## src/rtl/alu_sequencer.sv

```systemverilog
// alu_sequencer: sequences one operation at a time through an external ripple ALU.
// Arithmetic and logic operations take a single EXEC cycle. Shifts are done
// locally, one bit per cycle.
//
// Ports:
//   Clock, Reset          sole clock; synchronous active-high reset
//   InValid/InReady       request handshake; Op, OperandA, OperandB are captured on accept
//   AluA, AluB            registered operands driven to the downstream ALU
//   AluCarryIn, AluOr, AluFloodCarry, AluInvertA, AluInvertB
//                         ALU control lines, decoded from the registered Op
//   AluOutC, AluCarryOut  ALU result and carry out
//   OutValid/OutReady     result handshake; Result is held stable while OutValid is high
module alu_sequencer #(
  parameter int unsigned width = 32
) (
  input  logic             Clock,
  input  logic             Reset,
  input  logic             InValid,
  output logic             InReady,
  input  logic [3:0]       Op,
  input  logic [width-1:0] OperandA,
  input  logic [width-1:0] OperandB,
  output logic [width-1:0] AluA,
  output logic [width-1:0] AluB,
  output logic             AluCarryIn,
  output logic             AluOr,
  output logic             AluFloodCarry,
  output logic             AluInvertA,
  output logic             AluInvertB,
  input  logic [width-1:0] AluOutC,
  input  logic             AluCarryOut,
  output logic             OutValid,
  input  logic             OutReady,
  output logic [width-1:0] Result
);

  localparam int unsigned CntW = $clog2(width);

  localparam logic [1:0] StIdle  = 2'd0;
  localparam logic [1:0] StExec  = 2'd1;
  localparam logic [1:0] StShift = 2'd2;
  localparam logic [1:0] StDone  = 2'd3;

  localparam logic [3:0] OpAdd  = 4'd0;
  localparam logic [3:0] OpSub  = 4'd1;
  localparam logic [3:0] OpAnd  = 4'd2;
  localparam logic [3:0] OpOr   = 4'd3;
  localparam logic [3:0] OpXor  = 4'd4;
  localparam logic [3:0] OpSlt  = 4'd5;
  localparam logic [3:0] OpSltu = 4'd6;
  localparam logic [3:0] OpSll  = 4'd7;
  localparam logic [3:0] OpSrl  = 4'd8;
  localparam logic [3:0] OpSra  = 4'd9;

  logic [1:0]       stateQ, stateD;
  logic [3:0]       opQ;
  logic [width-1:0] aQ, bQ;
  logic [width-1:0] shiftQ, shiftNext;
  logic [width-1:0] resultQ, execResult;
  logic [CntW-1:0]  countQ;
  logic             isShiftOp;
  logic [4:0]       ctrl;

  assign InReady  = (stateQ == StIdle) && !Reset;
  assign OutValid = (stateQ == StDone);
  assign Result   = resultQ;
  assign AluA     = aQ;
  assign AluB     = bQ;

  assign isShiftOp = (Op == OpSll) || (Op == OpSrl) || (Op == OpSra);

  // Control word order: {InvertA, InvertB, CarryIn, Or, FloodCarry}.
  always_comb begin
    ctrl = 5'b00000;
    case (opQ)
      OpSub, OpSlt, OpSltu: ctrl = 5'b01100;
      OpAnd:                ctrl = 5'b11011;
      OpOr:                 ctrl = 5'b00010;
      OpXor:                ctrl = 5'b01001;
      default:              ctrl = 5'b00000;
    endcase
  end

  assign AluInvertA    = ctrl[4];
  assign AluInvertB    = ctrl[3];
  assign AluCarryIn    = ctrl[2];
  assign AluOr         = ctrl[1];
  assign AluFloodCarry = ctrl[0];

  always_comb begin
    execResult = '0;
    case (opQ)
      OpAdd, OpSub, OpAnd, OpOr, OpXor: execResult = AluOutC;
      // A - B borrows exactly when the carry out is clear.
      OpSltu: execResult = {{(width-1){1'b0}}, ~AluCarryOut};
      // Differing signs decide directly; otherwise the subtraction sign is exact.
      OpSlt: execResult = {{(width-1){1'b0}},
                           (aQ[width-1] != bQ[width-1]) ? aQ[width-1] : AluOutC[width-1]};
      default: execResult = '0;
    endcase
  end

  always_comb begin
    shiftNext = shiftQ;
    case (opQ)
      OpSll:   shiftNext = {shiftQ[width-2:0], 1'b0};
      OpSrl:   shiftNext = {1'b0, shiftQ[width-1:1]};
      OpSra:   shiftNext = {shiftQ[width-1], shiftQ[width-1:1]};
      default: shiftNext = shiftQ;
    endcase
  end

  always_comb begin
    stateD = stateQ;
    case (stateQ)
      StIdle:  if (InValid) stateD = isShiftOp ? StShift : StExec;
      StExec:  stateD = StDone;
      StShift: if (countQ == '0) stateD = StDone;
      StDone:  if (OutReady) stateD = StIdle;
      default: stateD = StIdle;
    endcase
  end

  always_ff @(posedge Clock) begin
    if (Reset) begin
      stateQ  <= StIdle;
      opQ     <= '0;
      aQ      <= '0;
      bQ      <= '0;
      shiftQ  <= '0;
      countQ  <= '0;
      resultQ <= '0;
    end else begin
      stateQ <= stateD;
      case (stateQ)
        StIdle: begin
          if (InValid) begin
            opQ    <= Op;
            aQ     <= OperandA;
            bQ     <= OperandB;
            shiftQ <= OperandA;
            countQ <= OperandB[CntW-1:0];
          end
        end
        StExec: resultQ <= execResult;
        StShift: begin
          if (countQ != '0) begin
            shiftQ <= shiftNext;
            countQ <= countQ - {{(CntW-1){1'b0}}, 1'b1};
          end else begin
            resultQ <= shiftQ;
          end
        end
        default: ;
      endcase
    end
  end

endmodule

```

## config.mk

```make
export PLATFORM = ihp-sg13g2
export DESIGN_NAME = alu_sequencer
export DESIGN_NICKNAME = d
export VERILOG_FILES = /design/src/rtl/alu_sequencer.sv
export SDC_FILE = /design/constraint.sdc
export NUM_CORES = 1
export LEC_CHECK = 0
export BUFFER_PORTS_ARGS = -buffer_cell sg13g2_buf_4
export CORE_ASPECT_RATIO = 1.75
export CORE_MARGIN = 20
export CORE_UTILIZATION = 29
export DETAILED_ROUTE_END_ITERATION = 12
export GPL_TIMING_DRIVEN = 0
export MAX_ROUTING_LAYER = Metal4
export PLACE_DENSITY = 0.55
export SYNTH_ARGS = -nofsm -noshare
export SYNTH_HDL_FRONTEND = slang
export SYNTH_SLANG_ARGS = --single-unit
```

## constraint.sdc

```tcl
create_clock -name Clock -period 3.8 [get_ports Clock]
set_input_delay 0.38 -clock Clock [delete_from_list [all_inputs] [get_ports Clock]]
set_output_delay 0.38 -clock Clock [all_outputs]
set_load 0.005 [all_outputs]
```

==> impl_metrics.env, run 1 <==
export IMPL_fin_crit_sh_pct=51.8
export IMPL_ys_warn_count=1
export IMPL_timing_fmax_ghz=0.508
export IMPL_maxSlewHeadroom_pct=81.2
export IMPL_h_tree_depth=5
export IMPL_dieArea_um2=65100
export IMPL_syn_inst=785
export IMPL_cp_start_kind="flip-flop"
export IMPL_yosysUniqueCellTypes=33
export IMPL_post_cts_resize_count=0
export IMPL_ys_ff_latch=139
export IMPL_start_util_pct=29.4
export IMPL_overflow=0
export IMPL_pin_count=208
export IMPL_cts_tree="done"
export IMPL_port_buffers=206
export IMPL_total_leakage_power_uw=1.71
export IMPL_insertion_delay_ns=0.31
export IMPL_cts_buffer_depth=3
export IMPL_synth_common_cells="167 x nand2_1, 139 x dfrbpq_1, 81 x a21oi_1, 46 x buf_1"
export IMPL_grt_pass1_wl_um=55900
export IMPL_insertedDiodeCount=0
export IMPL_finalCriticalPeriod_ns=1.97
export IMPL_yosysMostFrequentCell="nand2_1"
export IMPL_drc=0
export IMPL_drt_wl_total_um=39300
export IMPL_grt_pass1_vias=7145
export IMPL_rows=74
export IMPL_end_kind="flip-flop"
export IMPL_cp_cell_sequence="buf_8 > nand2b_2 > buf_16 > buf_1 > a221oi_1 > nor4_2 > buf_8 > buf_1 > nor2_2 > nor3_2"
export IMPL_grt_max_degree=17
export IMPL_viasPerCell=5.48
export IMPL_cts_sinks=139
export IMPL_finalHoldViolCount=0
export IMPL_initialDrtViolationCount=403
export IMPL_peakVddDrop_uv=24100
export IMPL_crit_family="buffers and inverters"
export IMPL_dp_hpwl_um=32600
export IMPL_timing_final_ws_setup_ns=1.83
export IMPL_vias=6857
export IMPL_maxSlewViolCount=0
export IMPL_die_x_um=202
export IMPL_critical_path_required_ns=3.95
export IMPL_drive_gt1_share_pct=25.6
export IMPL_crit_buf_inv=5
export IMPL_preCtsSetupSlack_ns=1.82
export IMPL_nWellTaps=0
export IMPL_ys_seq_area_share_pct=51.4
export IMPL_die_height_um=323
export IMPL_clk_pin_slew_worst_paths_ns=0.02
export IMPL_synth_top_area_share_pct=51.4
export IMPL_ctsHoldBuffers=0
export IMPL_wl_per_cell_um=31.4
export IMPL_drv_max_cap_violation_count=0
export IMPL_detail_route_antenna_nets=0
export IMPL_syn_to_final_growth_pct=50.8
export IMPL_power_density_nw_per_um2=296
export IMPL_finalCoreUtilization_pct=44.3
export IMPL_numCtsBuffers=49
export IMPL_dr_pass1_iters=4
export IMPL_synth_ff_type="dfrbpq_1"
export IMPL_synth_avg_cell_area_um2=16.9
export IMPL_tightest_slew_ns=0.472
export IMPL_violations="fanout limit"
export IMPL_skew_ns=0.0255
export IMPL_crit_fanout=8
export IMPL_gp_congestion=0.656
export IMPL_critical_path_slowest_cell="nor4_2"
export IMPL_root_buffer="buf_16"
export IMPL_cts_setup_buffers=0
export IMPL_nets=1347
export IMPL_setup_viol=0
export IMPL_min_path_type="in -> reg"
export IMPL_core_area_um2=45100
export IMPL_drv_fanout=1
export IMPL_synthTopCellsByArea="dfrbpq_1 51%, nand2_1 9.1%, a21oi_1 5.5%"
export IMPL_critPathArrivalTime_ns=2.12
export IMPL_outcome="finished with violations"
export IMPL_rsz0062_at_grt="no"
export IMPL_synth_area_um2=13200
export IMPL_antenna_found_initial=0
export IMPL_setup_tns_ns=0
export IMPL_cpPeakStageDelay_ns=0.46
export IMPL_hold_slack_ns=0.247
export IMPL_path_class="reg -> reg"
export IMPL_finalPower_uw=5910
export IMPL_synth_area_leader_cell="dfrbpq_1"
export IMPL_grt_util_all_layers_pct=11.1
-- where the power goes --
part           switching (µW)  total [µW]  internal (µW)
registers                84.1        2360           2270
clock network             667        2540           1870
logic                     531        1010            476
-- final cells by class --
type | count | area, µm²
Sequential cell | 139 | 6810
Fill cell | 2773 | 25100
Inverter | 38 | 209
Tie cell | 139 | 1010
Clock inverter | 11 | 59.9
Multi-Input combinational cell | 536 | 5430
Buffer | 71 | 797
Timing Repair Buffer | 268 | 3440
Clock buffer | 49 | 2220
-- layout by cell type, fill, tap and decap left out, types with 2 or more instances in the layout --
cell / n
buf_2: 12
a22oi_1: 2
o21ai_1: 34
nor2_1: 41
tiehi: 139
or2_1: 5
buf_1: 108
buf_8: 8
a21oi_1: 81
dfrbpq_1: 139
or3_1: 2
buf_16: 52
a221oi_1: 34
nand2b_1: 4
nor4_2: 3
nor2b_1: 6
nor3_2: 32
a21o_1: 32
buf_4: 208
and2_1: 6
nor4_1: 2
nor3_1: 41
inv_1: 48
nand3b_1: 3
mux2_1: 35
nand2_1: 167
-- logic make-up (layout without fill, tap and decap cells) --
family,Yosys count,count (layout),share of synthesized area (%)
muxes,35,35,4.79
buffers and inverters,109,437,7.59
DFF,139,139,51.4
other,1,139,0.0548
xor gates and xnor gates,1,1,0.110
and+or+nand+nor,317,317,21.2
AOI/OAI and AO/OA,183,183,14.8
-- per-stage QoR --
step / instances / cell area, µm²
final: 1251 / 20000
after global routing: 1251 / 20000
after CTS: 1251 / 20000
after detailed placement: 1191 / 17700
after global placement: 1129 / 17200
after floorplan: 923 / 14200
-- final timing paths --
path | endpoint | cells after the start | start | slack, ns
min reg2reg | AluB[5] | 2 | AluB[5] | 0.30
min | AluA[18] | 3 | OperandA[18] | 0.25
max | shiftQ[0] | 10 | stateQ[1] | 1.83
max reg2reg | shiftQ[0] | 10 | stateQ[1] | 1.83
-- tightest hold or removal path, stage by stage --
cell	delay, ns
buf_4	0.06
nand2_1	0.03
a21oi_1	0.05
-- sequential cells by signal, indices dropped and copies added, names as in the netlist --
name	flops
AluA	32
opQ	4
countQ	5
AluB	32
shiftQ	32
Result	32
stateQ	2
-- layer usage --
layer | vias up | wire (µm) | global-route usage, %
Metal1 | 3589 | - | -
Metal2 | 3141 | 21100 | 20.7
Metal3 | 127 | 16800 | 12.0
Metal4 | 0 | 1420 | 0.470
Metal5 | - | 0 | -
No activity file was read; power rests on OpenSTA's default activity.
==> run 2, diff against run 1 <==
==> constraint.sdc (replaced) <==
create_clock -name Clock -period 1.93 [get_ports Clock]
set_input_delay 0.193 -clock Clock [delete_from_list [all_inputs] [get_ports Clock]]
set_output_delay 0.193 -clock Clock [all_outputs]
set_load 0.005 [all_outputs]
==> impl_metrics.env, run 2 (synthesis gave the netlist of run 1 again) <==
export IMPL_postLayoutCellArea_um2=20500
export IMPL_antenna_found_initial=0
export IMPL_skew_ns=0.0265
export IMPL_wl_metal4_um=1450
export IMPL_syn_to_final_growth_pct=54.4
export IMPL_grt_util_all_layers_pct=11.1
export IMPL_finalHoldViolCount=0
export IMPL_insertedDiodeCount=0
export IMPL_internal_power_uw=9140
export IMPL_grt_pass1_vias=7152
export IMPL_crit_fanout=8
export IMPL_whs_path_depth=3
export IMPL_clk_pin_slew_worst_paths_ns=0.02
export IMPL_critical_path_slowest_cell="buf_1"
export IMPL_clock_power_share_pct=42.9
export IMPL_cp_start_kind="flip-flop"
export IMPL_grt_pass1_wl_um=55900
export IMPL_dieArea_um2=65100
export IMPL_ff2ff_path_depth=10
export IMPL_final_common_cell="buf_4"
export IMPL_vias=6941
export IMPL_nets=1376
export IMPL_violations="fanout limit"
export IMPL_min_path_type="in -> reg"
export IMPL_maxSlewViolCount=0
export IMPL_cts_tree="done"
export IMPL_dr_pass1_iters=4
export IMPL_timing_fmax_ghz=0.573
export IMPL_setup_tns_ns=0
export IMPL_drv_max_cap_violation_count=0
export IMPL_metal2Wirelength_um=21300
export IMPL_crit_buf_inv=7
export IMPL_dp_hpwl_um=32600
export IMPL_seq_power_share_pct=39.8
export IMPL_detail_route_antenna_nets=0
export IMPL_rsz0062_at_grt="no"
export IMPL_initialDrtViolationCount=360
export IMPL_overflow=0
export IMPL_p_sw_uw=2530
export IMPL_path_common_cell="buf_1"
export IMPL_switching_share_pct=21.7
export IMPL_finalCriticalPeriod_ns=1.74
export IMPL_die_height_um=323
export IMPL_fin_crit_sh_pct=90.4
export IMPL_wl_metal3_um=16900
export IMPL_end_kind="flip-flop"
export IMPL_hold_start="OperandB[26]"
export IMPL_post_dp_cell_area_um2=17700
export IMPL_numCtsBuffers=49
export IMPL_drive_gt1_share_pct=25.2
export IMPL_critical_path_required_ns=2.12
export IMPL_pin_count=208
export IMPL_holdPathEnd="AluB[26]"
export IMPL_critPathArrivalTime_ns=1.93
export IMPL_outcome="finished with violations"
export IMPL_cp_cell_sequence="buf_8 > nand2b_2 > buf_16 > buf_1 > buf_1 > buf_1 > buf_1 > buf_1 > o21ai_1 > a21o_1"
export IMPL_cts_buffer_depth=3
export IMPL_h_tree_depth=5
export IMPL_path_class="reg -> reg"
export IMPL_tightest_slew_ns=0.332
export IMPL_rows=74
export IMPL_drt_wl_total_um=39700
export IMPL_fin_cells=1280
export IMPL_wl_per_cell_um=31.0
export IMPL_gp_congestion=0.656
export IMPL_peakVddDrop_uv=47600
export IMPL_root_buffer="buf_16"
export IMPL_insertion_delay_ns=0.31
export IMPL_fillCellCount=2728
export IMPL_layout_common_cells="208 x buf_4, 167 x nand2_1, 139 x dfrbpq_1, 139 x tiehi, 107 x buf_1"
export IMPL_power_density_nw_per_um2=571
export IMPL_port_buffers=206
export IMPL_rrSetupSlack_ns=0.19
export IMPL_grt_max_degree=17
export IMPL_core_area_um2=45100
export IMPL_total_leakage_power_uw=1.70
export IMPL_r2r_start="stateQ[1]"
export IMPL_cpPeakStageDelay_ns=0.22
export IMPL_die_x_um=202
export IMPL_p_comb_share_pct=17.4
export IMPL_start_util_pct=29.4
export IMPL_setup_viol=0
export IMPL_maxSlewHeadroom_pct=86.8
export IMPL_dpl_cell_count=1191
export IMPL_crit_family="buffers and inverters"
export IMPL_drv_fanout=1
export IMPL_nWellTaps=0
export IMPL_drc=0
export IMPL_r2r_end="shiftQ[5]"
export IMPL_cts_sinks=139
export IMPL_viasPerCell=5.42
[run 2: cell types whose count changed in the layout (fill, tap and decap cells not counted), sizes merged]
cell and delta:
dlygate4sd3 +28, buf +1
[run 2: final cells by class]
class,count,area (µm²),area share (%)
Timing Repair Buffer,297,3920,19.2
Multi-Input combinational cell,536,5430,26.5
Inverter,38,209,1.02
Clock buffer,49,2220,10.9
Clock inverter,11,59.9,0.293
Sequential cell,139,6810,33.3
Tie cell,139,1010,4.93
Buffer,71,797,3.89
[run 2: worst min-delay path, stage by stage]
cell,delay [ns]
buf_4,0.06
nand2_1,0.03
a21oi_1,0.05
[run 2: power groups by stage]
stage / registers (µW) / clock network [µW] / logic, µW
floorplan: 4620 / 0 / 1020
global placement: 4660 / 0 / 1870
detailed placement: 4670 / 0 / 2010
CTS: 4650 / 5060 / 2020
global route: 4680 / 5240 / 2250
finish: 4640 / 5010 / 2030
[run 2: stage by stage]
stage,power (µW),hold slack [ns],worst slack (ns),util [%]
after floorplan,5650,0.279,0.664,-
after global placement,6540,0.289,0.432,38.2
after detailed placement,6680,0.293,-0.0504,39.2
after CTS,11700,0.0322,0.0760,44.3
after global routing,12200,0.00242,0.0437,45.4
final,11700,0.0743,0.186,45.4
[run 2: worst max path at each step]
| stage | depth (start not counted) | startpoint | slack (ns) | end |
|---|---|---|---|---|
| finish | 10 | stateQ[1] | 0.19 | shiftQ[5] |
| global route | 11 | stateQ[1] | 0.04 | Result[26] |
| CTS | 10 | stateQ[1] | 0.08 | Result[26] |
| detailed placement | 10 | stateQ[1] | -0.05 | shiftQ[6] |
| global placement | 6 | opQ[0] | 0.43 | shiftQ[31] |
| floorplan | 6 | opQ[0] | 0.66 | shiftQ[31] |
[run 2: repair_timing]
item,CTS,global route
gates resized for setup,0,2
hold endpoints to repair,0,28
pin swaps,1,0
setup buffers,1,0
hold buffers,0,28
endpoints found under the setup margin,24,10
[run 2: metal layers]
metal / share of wire, % / up-vias / global-route usage (%)
Metal1: - / 3653 / -
Metal3: 43 / 128 / 12.0
Metal2: 54 / 3160 / 20.7
Metal5: 0 / - / -
Metal4: 3.7 / 0 / 0.530
==> run 3, diff against run 2 <==
==> config.mk (replaced) <==
export PLATFORM = ihp-sg13g2
export DESIGN_NAME = alu_sequencer
export DESIGN_NICKNAME = d
export VERILOG_FILES = /design/src/rtl/alu_sequencer.sv
export SDC_FILE = /design/constraint.sdc
export NUM_CORES = 1
export LEC_CHECK = 0
export ABC_CLOCK_PERIOD_IN_PS = 1470
export CORE_ASPECT_RATIO = 1.75
export CORE_MARGIN = 20
export CORE_UTILIZATION = 29
export DETAILED_ROUTE_END_ITERATION = 12
export DONT_BUFFER_PORTS = 1
export GPL_TIMING_DRIVEN = 0
export MAX_ROUTING_LAYER = Metal4
export PLACE_DENSITY = 0.51
export SYNTH_ARGS = -nofsm -noshare
export SYNTH_HDL_FRONTEND = slang
export SYNTH_SLANG_ARGS = --single-unit
==> constraint.sdc (replaced) <==
create_clock -name Clock -period 1.47 [get_ports Clock]
set_input_delay 0.147 -clock Clock [delete_from_list [all_inputs] [get_ports Clock]]
set_output_delay 0.147 -clock Clock [all_outputs]
set_load 0.005 [all_outputs]
==> impl_metrics.env, run 3 (synthesis gave the netlist of run 1 again) <==
export IMPL_maxSlewViolCount=0
export IMPL_insertion_delay_ns=0.30
export IMPL_core_area_um2=45100
export IMPL_cp_cell_sequence="buf_8 > nand2b_2 > buf_16 > buf_8 > nor3_2 > buf_2 > a21oi_2 > buf_2 > buf_2 > buf_4 > a221oi_1 > nor3_1"
export IMPL_critical_path_slowest_cell="dfrbpq_1"
export IMPL_end_kind="flip-flop"
export IMPL_nWellTaps=0
export IMPL_rrSetupSlack_ns=0.06
export IMPL_grt_util_all_layers_pct=11.7
export IMPL_holdPathEnd="Result[25]"
export IMPL_drv_fanout=1
export IMPL_grt_pass1_vias=6882
export IMPL_hold_start="AluOutC[25]"
export IMPL_setup_tns_ns=0
export IMPL_root_buffer="buf_16"
export IMPL_cp_start_kind="flip-flop"
export IMPL_port_buffers=0
export IMPL_timing_fmax_ghz=0.707
export IMPL_dr_pass1_iters=4
export IMPL_cpPeakStageDelay_ns=0.18
export IMPL_dieArea_um2=65100
export IMPL_postLayoutCellArea_um2=18900
export IMPL_post_dp_cell_area_um2=14700
export IMPL_p_comb_share_pct=15.9
export IMPL_setup_viol=0
export IMPL_cts_tree="done"
export IMPL_fin_crit_sh_pct=96.2
export IMPL_skew_ns=0.0120
export IMPL_numCtsBuffers=49
export IMPL_initialDrtViolationCount=367
export IMPL_power_density_nw_per_um2=800
export IMPL_maxSlewHeadroom_pct=86.8
export IMPL_timing_final_ws_setup_ns=0.0558
export IMPL_syn_to_final_growth_pct=43.0
export IMPL_switching_share_pct=21.8
export IMPL_total_leakage_power_uw=1.78
export IMPL_grt_max_degree=17
export IMPL_finalCriticalPeriod_ns=1.41
export IMPL_crit_fanout=8
export IMPL_viasPerCell=5.79
export IMPL_critPathArrivalTime_ns=1.58
export IMPL_drt_wl_total_um=41200
export IMPL_drv_max_cap_violation_count=0
export IMPL_layout_common_cells="167 x nand2_1, 139 x tiehi, 136 x dfrbpq_1"
export IMPL_p_sw_uw=3310
export IMPL_insertedDiodeCount=0
export IMPL_detail_route_antenna_nets=0
export IMPL_clock_power_share_pct=43.4
export IMPL_path_common_cell="buf_2"
export IMPL_grt_pass1_wl_um=58200
export IMPL_cts_buffer_depth=3
export IMPL_ff2ff_path_depth=12
export IMPL_vias=6630
export IMPL_cts_sinks=139
export IMPL_tightest_slew_ns=0.331
export IMPL_preCtsSetupSlack_ns=-0.532
export IMPL_finalHoldViolCount=0
export IMPL_antenna_found_initial=0
export IMPL_outcome="finished with violations"
export IMPL_whs_path_depth=2
export IMPL_internal_power_uw=11800
export IMPL_nets=1242
export IMPL_peakVddDrop_uv=9960
export IMPL_r2r_start="stateQ[1]"
export IMPL_clk_pin_slew_worst_paths_ns=0.02
export IMPL_h_tree_depth=5
export IMPL_die_x_um=202
export IMPL_seq_power_share_pct=40.7
export IMPL_start_util_pct=29.4
export IMPL_dp_hpwl_um=32100
export IMPL_critical_path_required_ns=1.64
export IMPL_gp_congestion=0.651
export IMPL_drive_gt1_share_pct=15.3
export IMPL_min_path_type="in -> reg"
export IMPL_rows=74
export IMPL_path_class="reg -> reg"
export IMPL_violations="fanout limit"
export IMPL_die_height_um=323
export IMPL_final_common_cell="nand2_1"
export IMPL_overflow=0
export IMPL_wl_per_cell_um=36.0
export IMPL_drc=0
export IMPL_r2r_end="Result[3]"
export IMPL_pin_count=208
-- run 3: changes by cell type in the layout (fill, tap and decap cells not counted), moves of 5 or more --
cell | previous run | this run
buf_4 | 208 | 16
buf_2 | 13 | 34
nor3_1 | 41 | 36
buf_1 | 107 | 71
nor3_2 | 32 | 37
buf_8 | 9 | 23
dlygate4sd3_1 | 28 | 87
-- run 3: layer usage --
layer   vias to the layer above  routed length [µm]  GRT usage, %
Metal1                     3388                   -             -
Metal2                     3113               22300          21.5
Metal3                      129               17400          12.6
Metal4                        0                1580         0.812
Metal5                        -                   0             -
-- run 3: worst max-delay path: cells and delay by family, from the launching register on --
kind / cells / cell delay (ns)
buffers and inverters: 7 / 0.70
and+or+nand+nor: 3 / 0.23
DFF: 1 / 0.18
AOI/OAI and AO/OA: 2 / 0.17
-- run 3: final cells by class --
class / count / area, µm²
clock inverter: 11 / 59.9
inverter: 38 / 209
fill: 2756 / 26200
timing repair buffer: 165 / 2300
multi-input combinational: 536 / 5470
clock buffer: 49 / 2220
sequential: 139 / 6810
buffer: 69 / 851
tie: 139 / 1010
-- run 3: worst max-delay path by stage --
stage / start / end / slack (ns) / cells after the start
after CTS: stateQ[1] / shiftQ[31] / 0.002 / 8
after detailed placement: stateQ[1] / shiftQ[7] / -0.53 / 10
final: stateQ[1] / Result[3] / 0.06 / 12
after global routing: stateQ[1] / Result[19] / -0.01 / 12
after floorplan: opQ[0] / shiftQ[31] / 0.20 / 6
after global placement: opQ[0] / shiftQ[31] / -0.04 / 6
-- run 3: timing repair --
item / in CTS / in global routing
setup endpoints to repair: 85 / 110
gates resized for setup: 42 / 49
pin swaps: 6 / 4
setup buffers: 16 / 1
hold buffers: 83 / 4
endpoints found under the hold margin: 83 / 4
-- run 3: metrics by stage --
step                      power, µW  cells  hold WS, ns  util [%]
after CTS                     15100   1142    0.0000497      41.2
after detailed placement       8190    985        0.241      32.6
after global routing          15700   1146      0.00224      42.0
after floorplan                7410    923        0.233         -
after global placement         8010    923        0.239      31.6
final                         15100   1146       0.0299      42.0
-- run 3: power groups by stage --
stage / logic, µW / clock network (µW) / registers [µW]
floorplan: 1340 / 0 / 6070
global placement: 1790 / 0 / 6220
detailed placement: 1970 / 0 / 6230
CTS: 2240 / 6630 / 6190
global route: 2650 / 6830 / 6230
finish: 2410 / 6570 / 6170
